## src/rtl/sm_pkg.sv

```systemverilog
// sm_pkg: shared widths, vector length, FSM states and Q16.16 limits for the division stage
package sm_pkg;
    localparam int VEC_LEN   = 16;
    localparam int FRAC_BITS = 16;
    localparam int D_W       = 8;
    localparam int X_W       = 16;
    localparam int Q_W       = 32;
    localparam int DIV_W     = D_W + FRAC_BITS;
    localparam int CNT_W     = $clog2(VEC_LEN);
    localparam int STEP_W    = $clog2(DIV_W + 1);
    localparam logic [CNT_W-1:0] LAST_IDX = CNT_W'(VEC_LEN - 1);
    localparam logic [Q_W-1:0] Q_MAX = 32'h7FFF_FFFF;
    localparam logic [Q_W-1:0] Q_MIN = 32'h8000_0000;

    typedef enum logic [1:0] {
        IDLE = 2'd0,
        CALC = 2'd1,
        SIGN = 2'd2,
        OUT  = 2'd3
    } sm_state_t;
endpackage

```

## src/rtl/sm_if.sv

```systemverilog
// sm_if: divisor stream, dividend sideband and quotient stream bundled for the division stage
interface sm_if;
    import sm_pkg::*;
    logic [X_W-1:0] s_axis_tdata;
    logic           s_axis_tvalid;
    logic           s_axis_tready;
    logic [D_W-1:0] s_axis_dividend_tdata;
    logic           s_axis_dividend_tvalid;
    logic [Q_W-1:0] m_axis_tdata;
    logic           m_axis_tvalid;
    logic           m_axis_tready;
    logic           m_axis_tlast;

    modport slave (
        input  s_axis_tdata, s_axis_tvalid, s_axis_dividend_tdata, s_axis_dividend_tvalid, m_axis_tready,
        output s_axis_tready, m_axis_tdata, m_axis_tvalid, m_axis_tlast
    );

    modport master (
        output s_axis_tdata, s_axis_tvalid, s_axis_dividend_tdata, s_axis_dividend_tvalid, m_axis_tready,
        input  s_axis_tready, m_axis_tdata, m_axis_tvalid, m_axis_tlast
    );
endinterface

```

## src/rtl/sm_serial_divider.sv

```systemverilog
// sm_serial_divider: 24-bit by 16-bit unsigned restoring divider, one quotient bit per cycle MSB first
module sm_serial_divider
    import sm_pkg::*;
(
    input  logic             aclk,
    input  logic             aresetn,
    input  logic             start,
    input  logic [DIV_W-1:0] dividend,
    input  logic [X_W-1:0]   divisor,
    output logic             done,
    output logic [DIV_W-1:0] quotient
);
    logic [X_W-1:0]    rem;
    logic [X_W-1:0]    dvs;
    logic [STEP_W-1:0] cnt;
    logic [X_W:0]      trial;
    logic [X_W:0]      diff;
    logic              fit;

    // trial subtraction of the next dividend bit; done flags the step that completes the quotient
    always_comb begin
        trial = {rem, quotient[DIV_W-1]};
        diff  = trial - {1'b0, dvs};
        fit   = trial >= {1'b0, dvs};
        done  = cnt == STEP_W'(1);
    end

    // quotient register doubles as the dividend shift register
    always_ff @(posedge aclk or negedge aresetn) begin
        if (!aresetn) begin
            rem      <= '0;
            dvs      <= '0;
            cnt      <= '0;
            quotient <= '0;
        end else if (start) begin
            rem      <= '0;
            dvs      <= divisor;
            cnt      <= STEP_W'(DIV_W);
            quotient <= dividend;
        end else if (cnt != '0) begin
            rem      <= fit ? diff[X_W-1:0] : trial[X_W-1:0];
            quotient <= {quotient[DIV_W-2:0], fit};
            cnt      <= cnt - 1'b1;
        end
    end
endmodule

```

## src/rtl/sm_sys_wrapper.sv

```systemverilog
// sm_sys_wrapper: streams Q16.16 quotients D/x with held dividend, sign handling and vector tlast
module sm_sys_wrapper
    import sm_pkg::*;
(
    input logic  aclk,
    input logic  aresetn,
    sm_if.slave  bus
);
    sm_state_t        state;
    logic [D_W-1:0]   d_reg;
    logic [D_W-1:0]   d_eff;
    logic [D_W-1:0]   abs_d;
    logic [X_W-1:0]   abs_x;
    logic [DIV_W-1:0] quotient;
    logic [Q_W-1:0]   q_mag;
    logic [Q_W-1:0]   result;
    logic [Q_W-1:0]   tdata;
    logic [CNT_W-1:0] cnt;
    logic             tvalid;
    logic             tlast;
    logic             take;
    logic             done;
    logic             neg;
    logic             d_neg;
    logic             x_zero;

    assign bus.s_axis_tready = aresetn && state == IDLE;
    assign bus.m_axis_tdata  = tdata;
    assign bus.m_axis_tvalid = tvalid;
    assign bus.m_axis_tlast  = tlast;

    // a dividend arriving with the divisor bypasses the register; magnitudes feed the divider
    always_comb begin
        d_eff  = bus.s_axis_dividend_tvalid ? bus.s_axis_dividend_tdata : d_reg;
        take   = bus.s_axis_tvalid && bus.s_axis_tready;
        abs_d  = d_eff[D_W-1] ? -d_eff : d_eff;
        abs_x  = bus.s_axis_tdata[X_W-1] ? -bus.s_axis_tdata : bus.s_axis_tdata;
        q_mag  = {{(Q_W-DIV_W){1'b0}}, quotient};
        result = x_zero ? (d_neg ? Q_MIN : Q_MAX) : (neg ? -q_mag : q_mag);
    end

    sm_serial_divider u_div (
        .aclk     (aclk),
        .aresetn  (aresetn),
        .start    (take),
        .dividend ({abs_d, {FRAC_BITS{1'b0}}}),
        .divisor  (abs_x),
        .done     (done),
        .quotient (quotient)
    );

    // dividend register, loaded on every sideband strobe
    always_ff @(posedge aclk or negedge aresetn) begin
        if (!aresetn)
            d_reg <= '0;
        else if (bus.s_axis_dividend_tvalid)
            d_reg <= bus.s_axis_dividend_tdata;
    end

    // control FSM: accept x, wait for the divider, sign the result, hold it until taken
    always_ff @(posedge aclk or negedge aresetn) begin
        if (!aresetn) begin
            state  <= IDLE;
            neg    <= 1'b0;
            d_neg  <= 1'b0;
            x_zero <= 1'b0;
            tdata  <= '0;
            tvalid <= 1'b0;
            tlast  <= 1'b0;
            cnt    <= '0;
        end else begin
            case (state)
                IDLE: if (take) begin
                    neg    <= d_eff[D_W-1] ^ bus.s_axis_tdata[X_W-1];
                    d_neg  <= d_eff[D_W-1];
                    x_zero <= bus.s_axis_tdata == '0;
                    state  <= CALC;
                end
                CALC: if (done) state <= SIGN;
                SIGN: begin
                    tdata  <= result;
                    tlast  <= cnt == LAST_IDX;
                    tvalid <= 1'b1;
                    state  <= OUT;
                end
                OUT: if (bus.m_axis_tready) begin
                    tvalid <= 1'b0;
                    cnt    <= cnt == LAST_IDX ? '0 : cnt + 1'b1;
                    state  <= IDLE;
                end
                default: state <= IDLE;
            endcase
        end
    end
endmodule

```

## src/flat_wrapper.sv

```systemverilog
// flat-port wrapper written by rule: the top's interface ports become plain ports
module sm_sys_wrapper_flat import sm_pkg::*;
  (aclk, aresetn, bus_s_axis_tdata, bus_s_axis_tvalid, bus_s_axis_dividend_tdata, bus_s_axis_dividend_tvalid, bus_m_axis_tready, bus_s_axis_tready, bus_m_axis_tdata, bus_m_axis_tvalid, bus_m_axis_tlast);
  sm_if bus_i ();
  input logic aclk;
  input logic aresetn;
  input wire logic [$bits(bus_i.s_axis_tdata)-1:0] bus_s_axis_tdata;
  input wire logic [$bits(bus_i.s_axis_tvalid)-1:0] bus_s_axis_tvalid;
  input wire logic [$bits(bus_i.s_axis_dividend_tdata)-1:0] bus_s_axis_dividend_tdata;
  input wire logic [$bits(bus_i.s_axis_dividend_tvalid)-1:0] bus_s_axis_dividend_tvalid;
  input wire logic [$bits(bus_i.m_axis_tready)-1:0] bus_m_axis_tready;
  output wire logic [$bits(bus_i.s_axis_tready)-1:0] bus_s_axis_tready;
  output wire logic [$bits(bus_i.m_axis_tdata)-1:0] bus_m_axis_tdata;
  output wire logic [$bits(bus_i.m_axis_tvalid)-1:0] bus_m_axis_tvalid;
  output wire logic [$bits(bus_i.m_axis_tlast)-1:0] bus_m_axis_tlast;
  assign bus_i.s_axis_tdata = bus_s_axis_tdata;
  assign bus_i.s_axis_tvalid = bus_s_axis_tvalid;
  assign bus_i.s_axis_dividend_tdata = bus_s_axis_dividend_tdata;
  assign bus_i.s_axis_dividend_tvalid = bus_s_axis_dividend_tvalid;
  assign bus_i.m_axis_tready = bus_m_axis_tready;
  assign bus_s_axis_tready = bus_i.s_axis_tready;
  assign bus_m_axis_tdata = bus_i.m_axis_tdata;
  assign bus_m_axis_tvalid = bus_i.m_axis_tvalid;
  assign bus_m_axis_tlast = bus_i.m_axis_tlast;
  sm_sys_wrapper u_core (.aclk(aclk), .aresetn(aresetn), .bus(bus_i));
endmodule
```

## config.mk

```make
export PLATFORM = asap7
export DESIGN_NAME = sm_sys_wrapper_flat
export DESIGN_NICKNAME = d
export VERILOG_FILES = /design/src/rtl/sm_pkg.sv /design/src/rtl/sm_if.sv /design/src/rtl/sm_serial_divider.sv /design/src/rtl/sm_sys_wrapper.sv /design/src/flat_wrapper.sv
export SDC_FILE = /design/constraint.sdc
export NUM_CORES = 1
export LEC_CHECK = 0
export BUFFER_PORTS_ARGS = -buffer_cell BUFx2_ASAP7_75t_R
export CAP_MARGIN = 5
export CORE_MARGIN = 2
export CORE_UTILIZATION = 35
export CORNER = BC
export CTS_CLUSTER_DIAMETER = 15
export DETAILED_ROUTE_END_ITERATION = 16
export GPL_ROUTABILITY_DRIVEN = 0
export GPL_TIMING_DRIVEN = 0
export HOLD_SLACK_MARGIN = 5.0
export PLACE_DENSITY_LB_ADDON = 0.2
export SETUP_SLACK_MARGIN = 5.0
export SLEW_MARGIN = 0
export SYNTH_ARGS = -nofsm -noshare
export SYNTH_HDL_FRONTEND = slang
export SYNTH_HIERARCHICAL = 1
export SYNTH_MINIMUM_KEEP_SIZE = 0
export SYNTH_SLANG_ARGS = --single-unit
```

## constraint.sdc

```tcl
# times in ps, capacitances in fF
create_clock -name aclk -period 490 [get_ports aclk]
set_input_delay 73.5 -clock aclk [delete_from_list [all_inputs] [get_ports aclk]]
set_output_delay 73.5 -clock aclk [all_outputs]
set_load 1 [all_outputs]
```

## Word-level counts from Yosys, hierarchy flattened

Cells that the tools add are included.
W data, S select, Z words.

| word-level totals | value |
|---|---|
| input port bits | 29 |
| flip-flop bits (word level) | 112 |
| logic and storage cells | 60 |

| operators by class | value |
|---|---|
| add/subtract/negate cells | 6 |
| order comparisons | 1 |
| equality and inequality tests | 8 |
| muxes and demuxes | 20 |
| bitwise logic cells | 1 |
| reduce and logical (&&, ||, !) cells | 11 |

Operators with widths:

| operator | count |
|---|---|
| $mux W32 | 3 |
| $mux W16 | 4 |
| $mux W24 | 2 |
| $neg A24 Y32 | 1 |
| $ge A17 B16 Y1 | 1 |
| $logic_not A16 Y1 | 1 |
| $mux W8 | 2 |
| $neg A16 Y16 | 1 |
| $sub A16 B16 Y16 | 1 |
| $mux W5 | 2 |
| $neg A8 Y8 | 1 |
| $pmux W2 S4 | 1 |
| $mux W2 | 3 |
| $reduce_and A2 Y1 | 3 |
| $eq A5 B1 Y1 const B | 1 |
| $reduce_bool A5 Y1 | 1 |
| $sub A5 B1 Y5 const B | 1 |
| $add A4 B1 Y4 const B | 1 |
| $eq A2 B2 Y1 const B | 2 |
| $eq A4 B4 Y1 const B | 1 |
| $mux W4 | 1 |
| $ne A2 B1 Y1 const B | 2 |
| $reduce_bool A2 Y1 | 2 |
| $reduce_and A3 Y1 | 1 |
| 7 further kinds | 8 |

## Depth between registers and ports, before layout

Gate-level depths: netlist (run 1).

| depth | value |
|---|---|
| depth after elaboration | 5 |
| depth in mapped cells | 10 |

## Cells and area by module

Netlist (run 1), hierarchy kept.

By module, submodules not included:

| module | cells an instance | instances | seq. area each (um^2) | area an instance (um^2) |
|---|---|---|---|---|
| sm_serial_divider | 483 | 1 | 23.124 | 64.604 |
| sm_sys_wrapper | 351 | 1 | 17.059 | 48.274 |

## Worst setup path after synthesis (run 1)

No wires, ideal clock.

| timing | value |
|---|---|
| kind | input to register |
| from | input aresetn |
| to | register u_core.u_div.cnt[1] |
| data arrival time | 246.1 ps |
| setup time | 14.7 ps |
| stages on the path | 9 |
| setup slack | 229.2 ps |
| buffers on the path | 4 |
| cells stage by stage | AND3x1 -> NAND2x1 -> INVx1 -> BUFx2 -> INVx1 -> BUFx2 -> BUFx2 -> BUFx2 -> OA21x2 |

| on the way | value |
|---|---|
| longest elaborated chain between the ends | 3 |

RTL lines:

| element | line | RTL |
|---|---|---|
| from (decl) | flat_wrapper.sv:6 | `input logic aresetn;` |
| $logic_and A1 B1 Y1 (*) | sm_sys_wrapper.sv:27 | `assign bus.s_axis_tready = aresetn && state == IDLE;` |
| $logic_and A1 B1 Y1 (*) | sm_sys_wrapper.sv:35 | `take = bus.s_axis_tvalid && bus.s_axis_tready;` |
| net u_core.take | sm_sys_wrapper.sv:21 | `logic take;` |
| $mux W5 or $reduce_bool A2 Y1 (tied branches) | n/a |  |
| to (signal assigned) | sm_serial_divider.sv:38 | `cnt <= STEP_W'(DIV_W);` |
| to (signal assigned) | sm_serial_divider.sv:43 | `cnt <= cnt - 1'b1;` |
| to (decl) | sm_serial_divider.sv:15 | `logic [STEP_W-1:0] cnt;` |

Mark *: on every way through the listed nets, which the timed path passes. The rest lies on a longest branch.
A chain may end at the register's enable or synchronous reset.

## Final worst setup path (run 1)

| timing | value |
|---|---|
| from | input aresetn |
| to | register u_core.u_div.cnt[3] |

Same word-level chain as after synthesis.

==> flow_summary.toml, run 1 <==
[outcome]
status = "completed"

[logic_synthesis]
synthTopCellsByArea = "DFFASRHQNx1 36%, AO21x1 8.4%, XNOR2x2 5.4%, INVx1 4.0%, OA211x2 3.9%"
async_reset_ff_share_pct = 100.0
synth_area_leader_cell = "DFFASRHQNx1"
yosysWarningCount = 34
syn_area_per_cell_sq_um = 0.1353
synth_fa_ha_area_share_pct = 0.4133
synthCells = 834
synth_top_area_share_pct = 35.60
synth_comb_area_leader = "compound AO/OA/AOI/OAI gates"
synthFlopType = "DFFASRHQNx1"
synthSimpleGateAreaFrac_pct = 19.48
yosysSeqAreaShare_pct = 35.60
syn_area_sq_um = 112.9
synth_compound_area_share_pct = 27.58
synth_cell_type_count = 52
synth_xor_area_share_pct = 8.964
ys_seq_elements = 106

[cells_and_area]
antennaDiodeCount = 0
drive_gt1_share_pct = 33.59
final_area_sq_um = 128.8
largest_register_ff_count = 26
final_cells = 1163
fin_nets = 1058
syn2layout_area_growth_pct = 14.12

[drt]
drcViolationCount = 0
via_per_inst = 7.233
route.vias.total = 8412
routed-wl-m4_um = 177
wl_m2_mm = 1.170
post_drt_wl_per_cell_um = 2.232
antenna_left = 0
m3_length_mm = 1.218
totalWireLength_mm = 2.596
drt_pass1_iterations = 4
drtIter0Drc = 222

[placement]
dp_cells = 1147
place_ws_ps = 115.5
io_buffer_count = 63
placed_area_sq_um = 126.8
hpwlAfterDp_mm = 1.985

[floorplanning]
placementRows = 65
die_y_um = 21.96
pin_count = 64
initial_core_util_pct = 35.98
fp.dieW_um = 21.96
dieArea_sq_um = 482.2
coreArea_sq_um = 313.7

[power_and_ir_drop]
vdd_drop_max_mv = 4.396
power.density_mw_per_mm2 = 21030
p_leak_nw = 66.21

[setup_path]
crit_top_cell = "BUFx2"
crit_type = "primary input to flip-flop"
max_stage_delay_ps = 46
cp_data_arrival_time_ps = 367
start_kind = "primary input"
cp_slowest_cell = "BUFx3"
end_kind = "flip-flop"
r2r_slack_ps = 190
crit_chain = "BUFx3 -> AND3x1 -> NAND2x1 -> INVx1 -> BUFx2 -> INVx1 -> BUFx2 -> BUFx2 -> BUFx2 -> NAND2x1"
cp_max_fo = 52
worstPathRequired_ps = 528

[flow_run]
cap_violations = 0

[global_route]
grt_pass1_wl_mm = 4.048
grt.overflow.total = 0
grt_pass1_vias = 7403
grt_max_degree = 57
grt_usage_pct = 6.461

[clock_network]
hold_buffers = 0
cts_setup_buffers = 0
h-tree-depth = 3
cts_buffer_depth = 2
cts_buffers = 9
path_clk_slew_ps = 27
cts-root-buf = "BUFx4"
cts_sinks = 106
cts_tree = "built"
post_cts_resized = 0
clk_latency_ps = 52

[sta]
setup_violations = 0
post-route-period-util_pct = 67.24
fin_crit_ps = 329.5
worst_slack_ps = 160.5
grt_setup_unrepaired = "no"
hold_viol = 0
slew-limit-headroom_pct = 55.21
timing.fmax_mhz = 3035
worstMarginPinSlew_ps = 143.3
slew_violations = 0
finalSetupTns_ps = 0
skew_ps = 4.188

[worst_hold_path]
min_path_type = "primary input to asynchronous set/reset pin"
[power by group]
group | internal (W) | switching [W] | leakage [nW] | total [W]
Combinational | 0.000974 | 0.000865 | 52.4 | 0.00184
Sequential | 0.000554 | 0.000119 | 12.3 | 0.000674
Clock | 0.0000719 | 0.000124 | 1.41 | 0.000196
Total | 0.00160 | 0.00111 | 66.2 | 0.00271
[cells in the mapped netlist, drive strengths merged (3+ instances only)]
| cell type | instances |
|---|---|
| AND2 | 40 |
| OA21 | 33 |
| AO221 | 13 |
| OR2 | 7 |
| AND5 | 10 |
| AOI221 | 3 |
| OA211 | 38 |
| AND3 | 20 |
| NOR3 | 3 |
| NAND2 | 35 |
| AO211 | 5 |
| XNOR2 | 39 |
| AO21 | 109 |
| AND4 | 15 |
| BUF | 54 |
| OR5 | 11 |
| OR4 | 17 |
| OAI21 | 16 |
| OAI22 | 3 |
| DFFASRHQN | 106 |
| OR3 | 43 |
| AOI21 | 4 |
| AO22 | 11 |
| AO32 | 7 |
| AOI211 | 16 |
| NOR2 | 30 |
| XOR2 | 24 |
| INV | 104 |
| OA31 | 6 |
[metal layers]
layer  track usage (%)  up-vias  share of wire (%)
M4               1.720       25                6.8
M2               16.23     4830                 45
M6                   0        0                  0
M5              0.8882        0                1.1
M7                   0        -                  0
M1                   -     3203                  -
M3               12.48      354                 47
[cells by family after synthesis]
kind of cell / after synthesis
AOI/OAI and AO/OA: 269
xor gates and xnor gates: 63
adders and majority gates: 3
buffers and inverters: 158
DFF: 106
other: 3
and+or+nand+nor: 232
[final cells by class]
class | count | area, sq um
tie | 122 | 5.336
fill | 1692 | 184.9
clock inverter | 5 | 0.7436
sequential | 106 | 40.18
timing repair buffer | 64 | 4.928
multi-input combinational | 567 | 63.70
inverter | 104 | 4.578
buffer | 54 | 4.287
tap | 130 | 3.791
clock buffer | 11 | 1.268
[path summary, 6_finish.rpt]
| kind | start | to | cells past startpoint |
|---|---|---|---|
| max in group asynchronous | aresetn | u_core/u_div/dvs[3] | 2 |
| max | aresetn | u_core/u_div/cnt[3] | 10 |
| max reg2reg | u_core/state[0] | u_core/u_div/dvs[10] | 10 |
| min | aresetn | u_core/bus.m_axis_tdata[13] | 1 |
| min reg2reg | u_core/bus.m_axis_tlast | u_core/bus.m_axis_tlast | 1 |
| min in group aclk | bus_m_axis_tready | u_core/bus.m_axis_tvalid | 3 |
[cell usage in the layout, fill, tap and decap left out, types with 4 or more instances in the layout]
cell type      n
AO221x1       12
OR4x1         12
AO32x1         7
AND5x1        10
OA21x2        33
XOR2x2        24
OR3x1         40
TIEHIx1      106
BUFx4          9
BUFx6f         4
BUFx2        108
OR5x1         11
OA211x2       38
XNOR2x2       38
OA31x2         6
TIELOx1       16
OAI21x1       16
AOI211x1      16
NAND2x1       34
AO22x1        10
OR4x2          5
AND2x2        39
DFFASRHQNx1  106
BUFx3          5
OR2x2          7
AO21x1       108
AO211x2        5
NOR2x1        30
AND3x1        19
AND4x1        14
AOI21x1        4
INVx1        102
[metrics by stage]
stage / hold slack, ps / util [%] / power [W]
global route: 32.55 / 41.06 / 0.002821
global placement: 38.25 / 40.32 / 0.002515
floorplan: 36.90 / - / 0.002269
detailed placement: 38.77 / 40.42 / 0.002520
finish: 34.15 / 41.06 / 0.002709
CTS: 33.54 / 41.06 / 0.002715
[worst max-delay path: cells and delay by family]
family,cells,cell delay (ps)
buf+inv,7,193
simple gates,3,69
No activity file was read; power rests on OpenSTA's default activity.
==> inputs of run 2 (changes only) <==
ABC_AREA = 1   (was not set)
clock period = 320 ps   (was 490 ps; I/O delays follow)
==> flow_summary.toml, run 2 <==
[outcome]
status = "completed"

[floorplanning]
dieArea_sq_um = 485.6
placementRows = 66
die_y_um = 22.04
coreArea_sq_um = 320.4
fp.dieW_um = 22.04
pin_count = 64
initial_core_util_pct = 35.54

[sta]
slew-limit-headroom_pct = 61.93
worstMarginPinSlew_ps = 121.8
slew_violations = 0
setup_violations = 0
hold_viol = 0
worst_slack_ps = 21.52
timing.fmax_mhz = 3350
finalSetupTns_ps = 0
grt_setup_unrepaired = "no"
post-route-period-util_pct = 93.28
skew_ps = 4.474
fin_crit_ps = 298.5

[setup_path]
r2r-start = "u_core/u_div/quotient[23]"
crit_top_cell = "OAI21x1"
worstPathRequired_ps = 357
crit_end = "u_core/u_div/rem[7]"
cp_max_fo = 52
start_kind = "primary input"
cp_slowest_cell = "BUFx4"
crit_chain = "BUFx4 -> BUFx16f -> AND3x1 -> NAND2x1 -> INVx2 -> AO21x1 -> INVx1 -> BUFx2 -> BUFx3 -> OAI21x1 -> OAI21x1"
cp-startpoint = "aresetn"
cp_data_arrival_time_ps = 336
r2r_slack_ps = 58
crit_type = "primary input to flip-flop"
end_kind = "flip-flop"
max_stage_delay_ps = 36
ff2ff_path_depth = 10
crit-reg2reg-capture = "u_core/u_div/rem[12]"

[logic_synthesis]
synthCells = 880
yosysMostFrequentCell = "INVx1"
synthTopCellsByArea = "DFFASRHQNx1 35%, OAI21x1 8.8%, NOR2x1 8.6%, NAND2x1 6.5%, XOR2x2 5.5%"
synth_cell_type_count = 38
syn_area_sq_um = 113.9
ys_seq_elements = 106
synth_top_area_share_pct = 35.29
yosysWarningCount = 34
synthTopCellsByCount = "139 x INVx1, 112 x NOR2x1, 106 x DFFASRHQNx1"
synthFlopType = "DFFASRHQNx1"
yosysSeqAreaShare_pct = 35.29
async_reset_ff_share_pct = 100.0
syn_area_per_cell_sq_um = 0.1294
synth_area_leader_cell = "DFFASRHQNx1"

[placement]
place_ws_ps = -51.31
io_buffer_count = 62
hpwlAfterDp_mm = 1.823
dp_cells = 1194

[clock_network]
h-tree-depth = 3
path_clk_slew_ps = 27
cts_tree = "built"
cts_sinks = 106
cts_buffer_depth = 2
clk_latency_ps = 52
cts-root-buf = "BUFx4"
cts_buffers = 9

[cells_and_area]
fin_nets = 1105
syn2layout_area_growth_pct = 14.38
layout_common_cells = "138 x INVx1, 112 x NOR2x1, 106 x DFFASRHQNx1, 106 x TIEHIx1, 95 x BUFx2"
final_common_cell = "INVx1"
drive_gt1_share_pct = 23.70
seqCellArea_sq_um = 40.18
final_cells = 1212
nFillCells = 1760
multi_input_area_sq_um = 63.38
largest_register_ff_count = 26
antennaDiodeCount = 0

[drt]
route.vias.total = 7654
post_drt_wl_per_cell_um = 1.888
drtIter0Drc = 128
drcViolationCount = 0
drt_pass1_iterations = 4
totalWireLength_mm = 2.288
via_per_inst = 6.315
antenna_left = 0

[flow_run]
cap_violations = 0

[global_route]
grt_pass1_vias = 7004
grt_max_degree = 58
grt_pass1_wl_mm = 3.635
grt.overflow.total = 0
grt_usage_pct = 5.807

[power_and_ir_drop]
vdd_drop_max_mv = 6.424
p_leak_nw = 64.61
power.density_mw_per_mm2 = 32130

[worst_hold_path]
min_path_type = "primary input to asynchronous set/reset pin"
-- run 2: final cells by class --
type / count / area share, %
Multi-Input combinational cell: 583 / 48.66
Clock buffer: 10 / 0.8844
Inverter: 147 / 5.060
Tie cell: 122 / 4.097
Buffer: 41 / 2.765
Sequential cell: 106 / 30.85
Clock inverter: 6 / 0.7948
Timing Repair Buffer: 65 / 3.929
Tap cell: 132 / 2.955
-- run 2: power by group --
part           internal (W)  switching [W]
clock              0.000107       0.000196
combinational       0.00124        0.00162
sequential         0.000822       0.000200
-- run 2: through the flow --
step	util (%)	hold WS [ps]	area [sq um]	total power [W]
2_1_floorplan	-	31.10	119.1	0.003561
3_3_place_gp	39.77	38.35	127.4	0.003910
3_5_place_dp	39.88	38.46	127.8	0.003921
4_1_cts	40.56	5.547	130.0	0.004218
5_1_grt	40.65	7.973	130.2	0.004383
6_report	40.65	9.848	130.2	0.004185
-- run 2: worst min-delay path by stage --
| stage | from | endpoint | slack (ps) |
|---|---|---|---|
| after global placement | u_core/bus.m_axis_tdata[9] | u_core/bus.m_axis_tdata[9] | 38 |
| after floorplan | aresetn | u_core/bus.m_axis_tdata[0] | 31 |
| final | aresetn | u_core/bus.m_axis_tdata[3] | 10 |
| after detailed placement | u_core/bus.m_axis_tdata[9] | u_core/bus.m_axis_tdata[9] | 38 |
| after CTS | bus_s_axis_tdata[0] | u_core/u_div/dvs[0] | 6 |
| after global routing | aresetn | u_core/bus.m_axis_tdata[3] | 8 |
-- run 2: worst max-delay path: cells and delay by family --
| kind | cells | cell delay, ps |
|---|---|---|
| compound gates | 3 | 47 |
| buf+inv | 6 | 153 |
| simple gates | 2 | 49 |
-- run 2: repair_timing --
item                                    in CTS  in global routing
gates cloned                                 0                  1
pin swaps                                    0                  0
gates resized for setup                      1                  1
endpoints found under the setup margin       2                 43
setup buffers                                0                  0
hold buffers                                 0                  1
endpoints found under the hold margin        0                  1
-- run 2: logic make-up (layout without fill, tap and decap cells) --
| kind of cell | Yosys count | count (layout) | share of synthesized area [%] |
|---|---|---|---|
| adder cells (fa/ha/maj) | 3 | 3 | 0.4097 |
| AO/OA/AOI/OAI | 238 | 238 | 23.56 |
| XOR/XNOR | 55 | 55 | 7.759 |
| other | 3 | 122 | 0.1152 |
| AND/OR/NAND/NOR | 287 | 287 | 23.93 |
| buffers and inverters | 188 | 269 | 8.937 |
| flip-flops | 106 | 106 | 35.29 |
-- run 2: per-layer routing --
layer | vias up | track usage, % | wire, um
M1 | 3060 | - | -
M2 | 4301 | 14.26 | 1033
M3 | 239 | 11.38 | 1092
M4 | 54 | 1.319 | 117
M5 | 0 | 1.247 | 45
M6 | 0 | 0 | 0
M7 | - | 0 | 0
==> inputs of run 3 (changes only) <==
clock period = 300 ps   (was 320 ps; I/O delays follow)
==> flow_summary.toml, run 3 (synthesis gave the netlist of run 2 again) <==
[sta]
hold_viol = 0
fin_crit_ps = 290.5
setup_violations = 0
finalSetupTns_ps = 0
slew-limit-headroom_pct = 69.27
post-route-period-util_pct = 96.82
grt_setup_unrepaired = "no"
slew_violations = 0
skew_ps = 4.363
timing.fmax_mhz = 3443
worstMarginPinSlew_ps = 98.34

[cells_and_area]
nFillCells = 1760
syn2layout_area_growth_pct = 14.52
final_cells = 1213
drive_gt1_share_pct = 23.96
layout_common_cells = "138 x INVx1, 112 x NOR2x1, 106 x DFFASRHQNx1, 106 x TIEHIx1, 97 x BUFx2"
seqCellArea_sq_um = 40.18
final_common_cell = "INVx1"
utilization_pct = 40.70
fin_nets = 1106
largest_register_ff_count = 26
antennaDiodeCount = 0
multi_input_area_sq_um = 63.55

[placement]
dp_cells = 1194
hpwlAfterDp_mm = 1.823
io_buffer_count = 62

[setup_path]
worstPathRequired_ps = 337
r2r_slack_ps = 37
crit_type = "primary input to flip-flop"
cp_max_fo = 57
start_kind = "primary input"
cp_data_arrival_time_ps = 328
end_kind = "flip-flop"

[power_and_ir_drop]
clock_power_share_pct = 7.2
power_frac_seq_pct = 24.4
vdd_drop_max_mv = 6.848
p_leak_nw = 64.75
p_comb_share_pct = 68.4
power.density_mw_per_mm2 = 34240
swShare_pct = 48.06
power_switching_w = 0.002146
p_int_w = 0.002319

[clock_network]
path_clk_slew_ps = 24
cts_tree = "built"
cts_sinks = 106
cts-root-buf = "BUFx4"
cts_buffers = 9
clk_latency_ps = 52
cts_buffer_depth = 2
h-tree-depth = 3

[global_route]
grt_pass1_wl_mm = 3.653
grt_max_degree = 58
grt_pass1_vias = 7015
grt.overflow.total = 0
grt_usage_pct = 5.849

[floorplanning]
die_y_um = 22.04
pin_count = 64
coreArea_sq_um = 320.4
dieArea_sq_um = 485.6
fp.dieW_um = 22.04
initial_core_util_pct = 35.54
placementRows = 66

[worst_hold_path]
min_path_type = "primary input to asynchronous set/reset pin"

[flow_run]
cap_violations = 0

[drt]
drcViolationCount = 0
totalWireLength_mm = 2.275
post_drt_wl_per_cell_um = 1.876
via_per_inst = 6.296
route.vias.total = 7637
drtIter0Drc = 129
antenna_left = 0
drt_pass1_iterations = 4

[outcome]
status = "completed"
-- run 3: repair_timing --
item,4_1_cts,5_1_grt
setup buffers,0,0
hold endpoints to repair,29,0
resized for setup,3,4
hold buffers,3,0
endpoints found under the setup margin,20,42
-- run 3: final timing paths --
kind / startpoint / end / depth (start not counted)
max: aresetn / u_core/u_div/rem[7] / 12
min: aresetn / u_core/u_div/rem[8] / 2
max reg2reg: u_core/u_div/quotient[23] / u_core/u_div/rem[14] / 10
min reg2reg: u_core/bus.m_axis_tdata[9] / u_core/bus.m_axis_tdata[9] / 1
max in group asynchronous: aresetn / u_core/bus.m_axis_tlast / 3
min in group aclk: bus_s_axis_dividend_tdata[0] / u_core/d_reg[0] / 3
-- run 3: cell type report --
type	count	area share (%)
multi-input combinational	583	48.74
sequential	106	30.81
inverter	147	5.054
tie	122	4.092
timing repair buffer	66	3.913
tap	132	2.952
buffer	41	2.762
clock buffer	10	0.8833
clock inverter	6	0.7938
-- run 3: through the flow --
stage	worst slack (ps)	hold WS (ps)	cell area [sq um]	total power (W)
2_1_floorplan	59.96	28.10	119.1	0.003798
3_3_place_gp	-151.6	38.35	127.4	0.004171
3_5_place_dp	-68.31	38.46	127.8	0.004183
4_1_cts	17.15	6.229	130.2	0.004500
5_1_grt	5.388	5.155	130.4	0.004677
6_report	9.547	7.600	130.4	0.004465
-- run 3: critical path: stages --
cell     delay [ps]
BUFx2            11
BUFx5            23
BUFx16f          25
AND3x4           41
NAND2x2          15
INVx2            15
AO21x1           22
INVx1            12
BUFx2            24
BUFx3            29
OAI21x1          14
OAI21x1          11
-- run 3: routing by layer --
metal / share of wire (%) / track usage (%) / vias to the layer above / routed length (um)
M1: - / - / 3062 / -
M2: 45 / 14.44 / 4289 / 1035
M3: 48 / 11.41 / 232 / 1082
M4: 4.9 / 1.319 / 54 / 112
M5: 2.0 / 1.247 / 0 / 45
M6: 0 / 0 / 0 / 0
M7: 0 / 0 / - / 0
-- run 3: power groups by stage --
stage / Sequential [W] / Clock, W / Combinational [W]
2_1_floorplan: 0.00108 / 0 / 0.00272
3_3_place_gp: 0.00111 / 0 / 0.00306
3_5_place_dp: 0.00111 / 0 / 0.00307
4_1_cts: 0.00109 / 0.000330 / 0.00308
5_1_grt: 0.00111 / 0.000345 / 0.00322
6_report: 0.00109 / 0.000322 / 0.00305
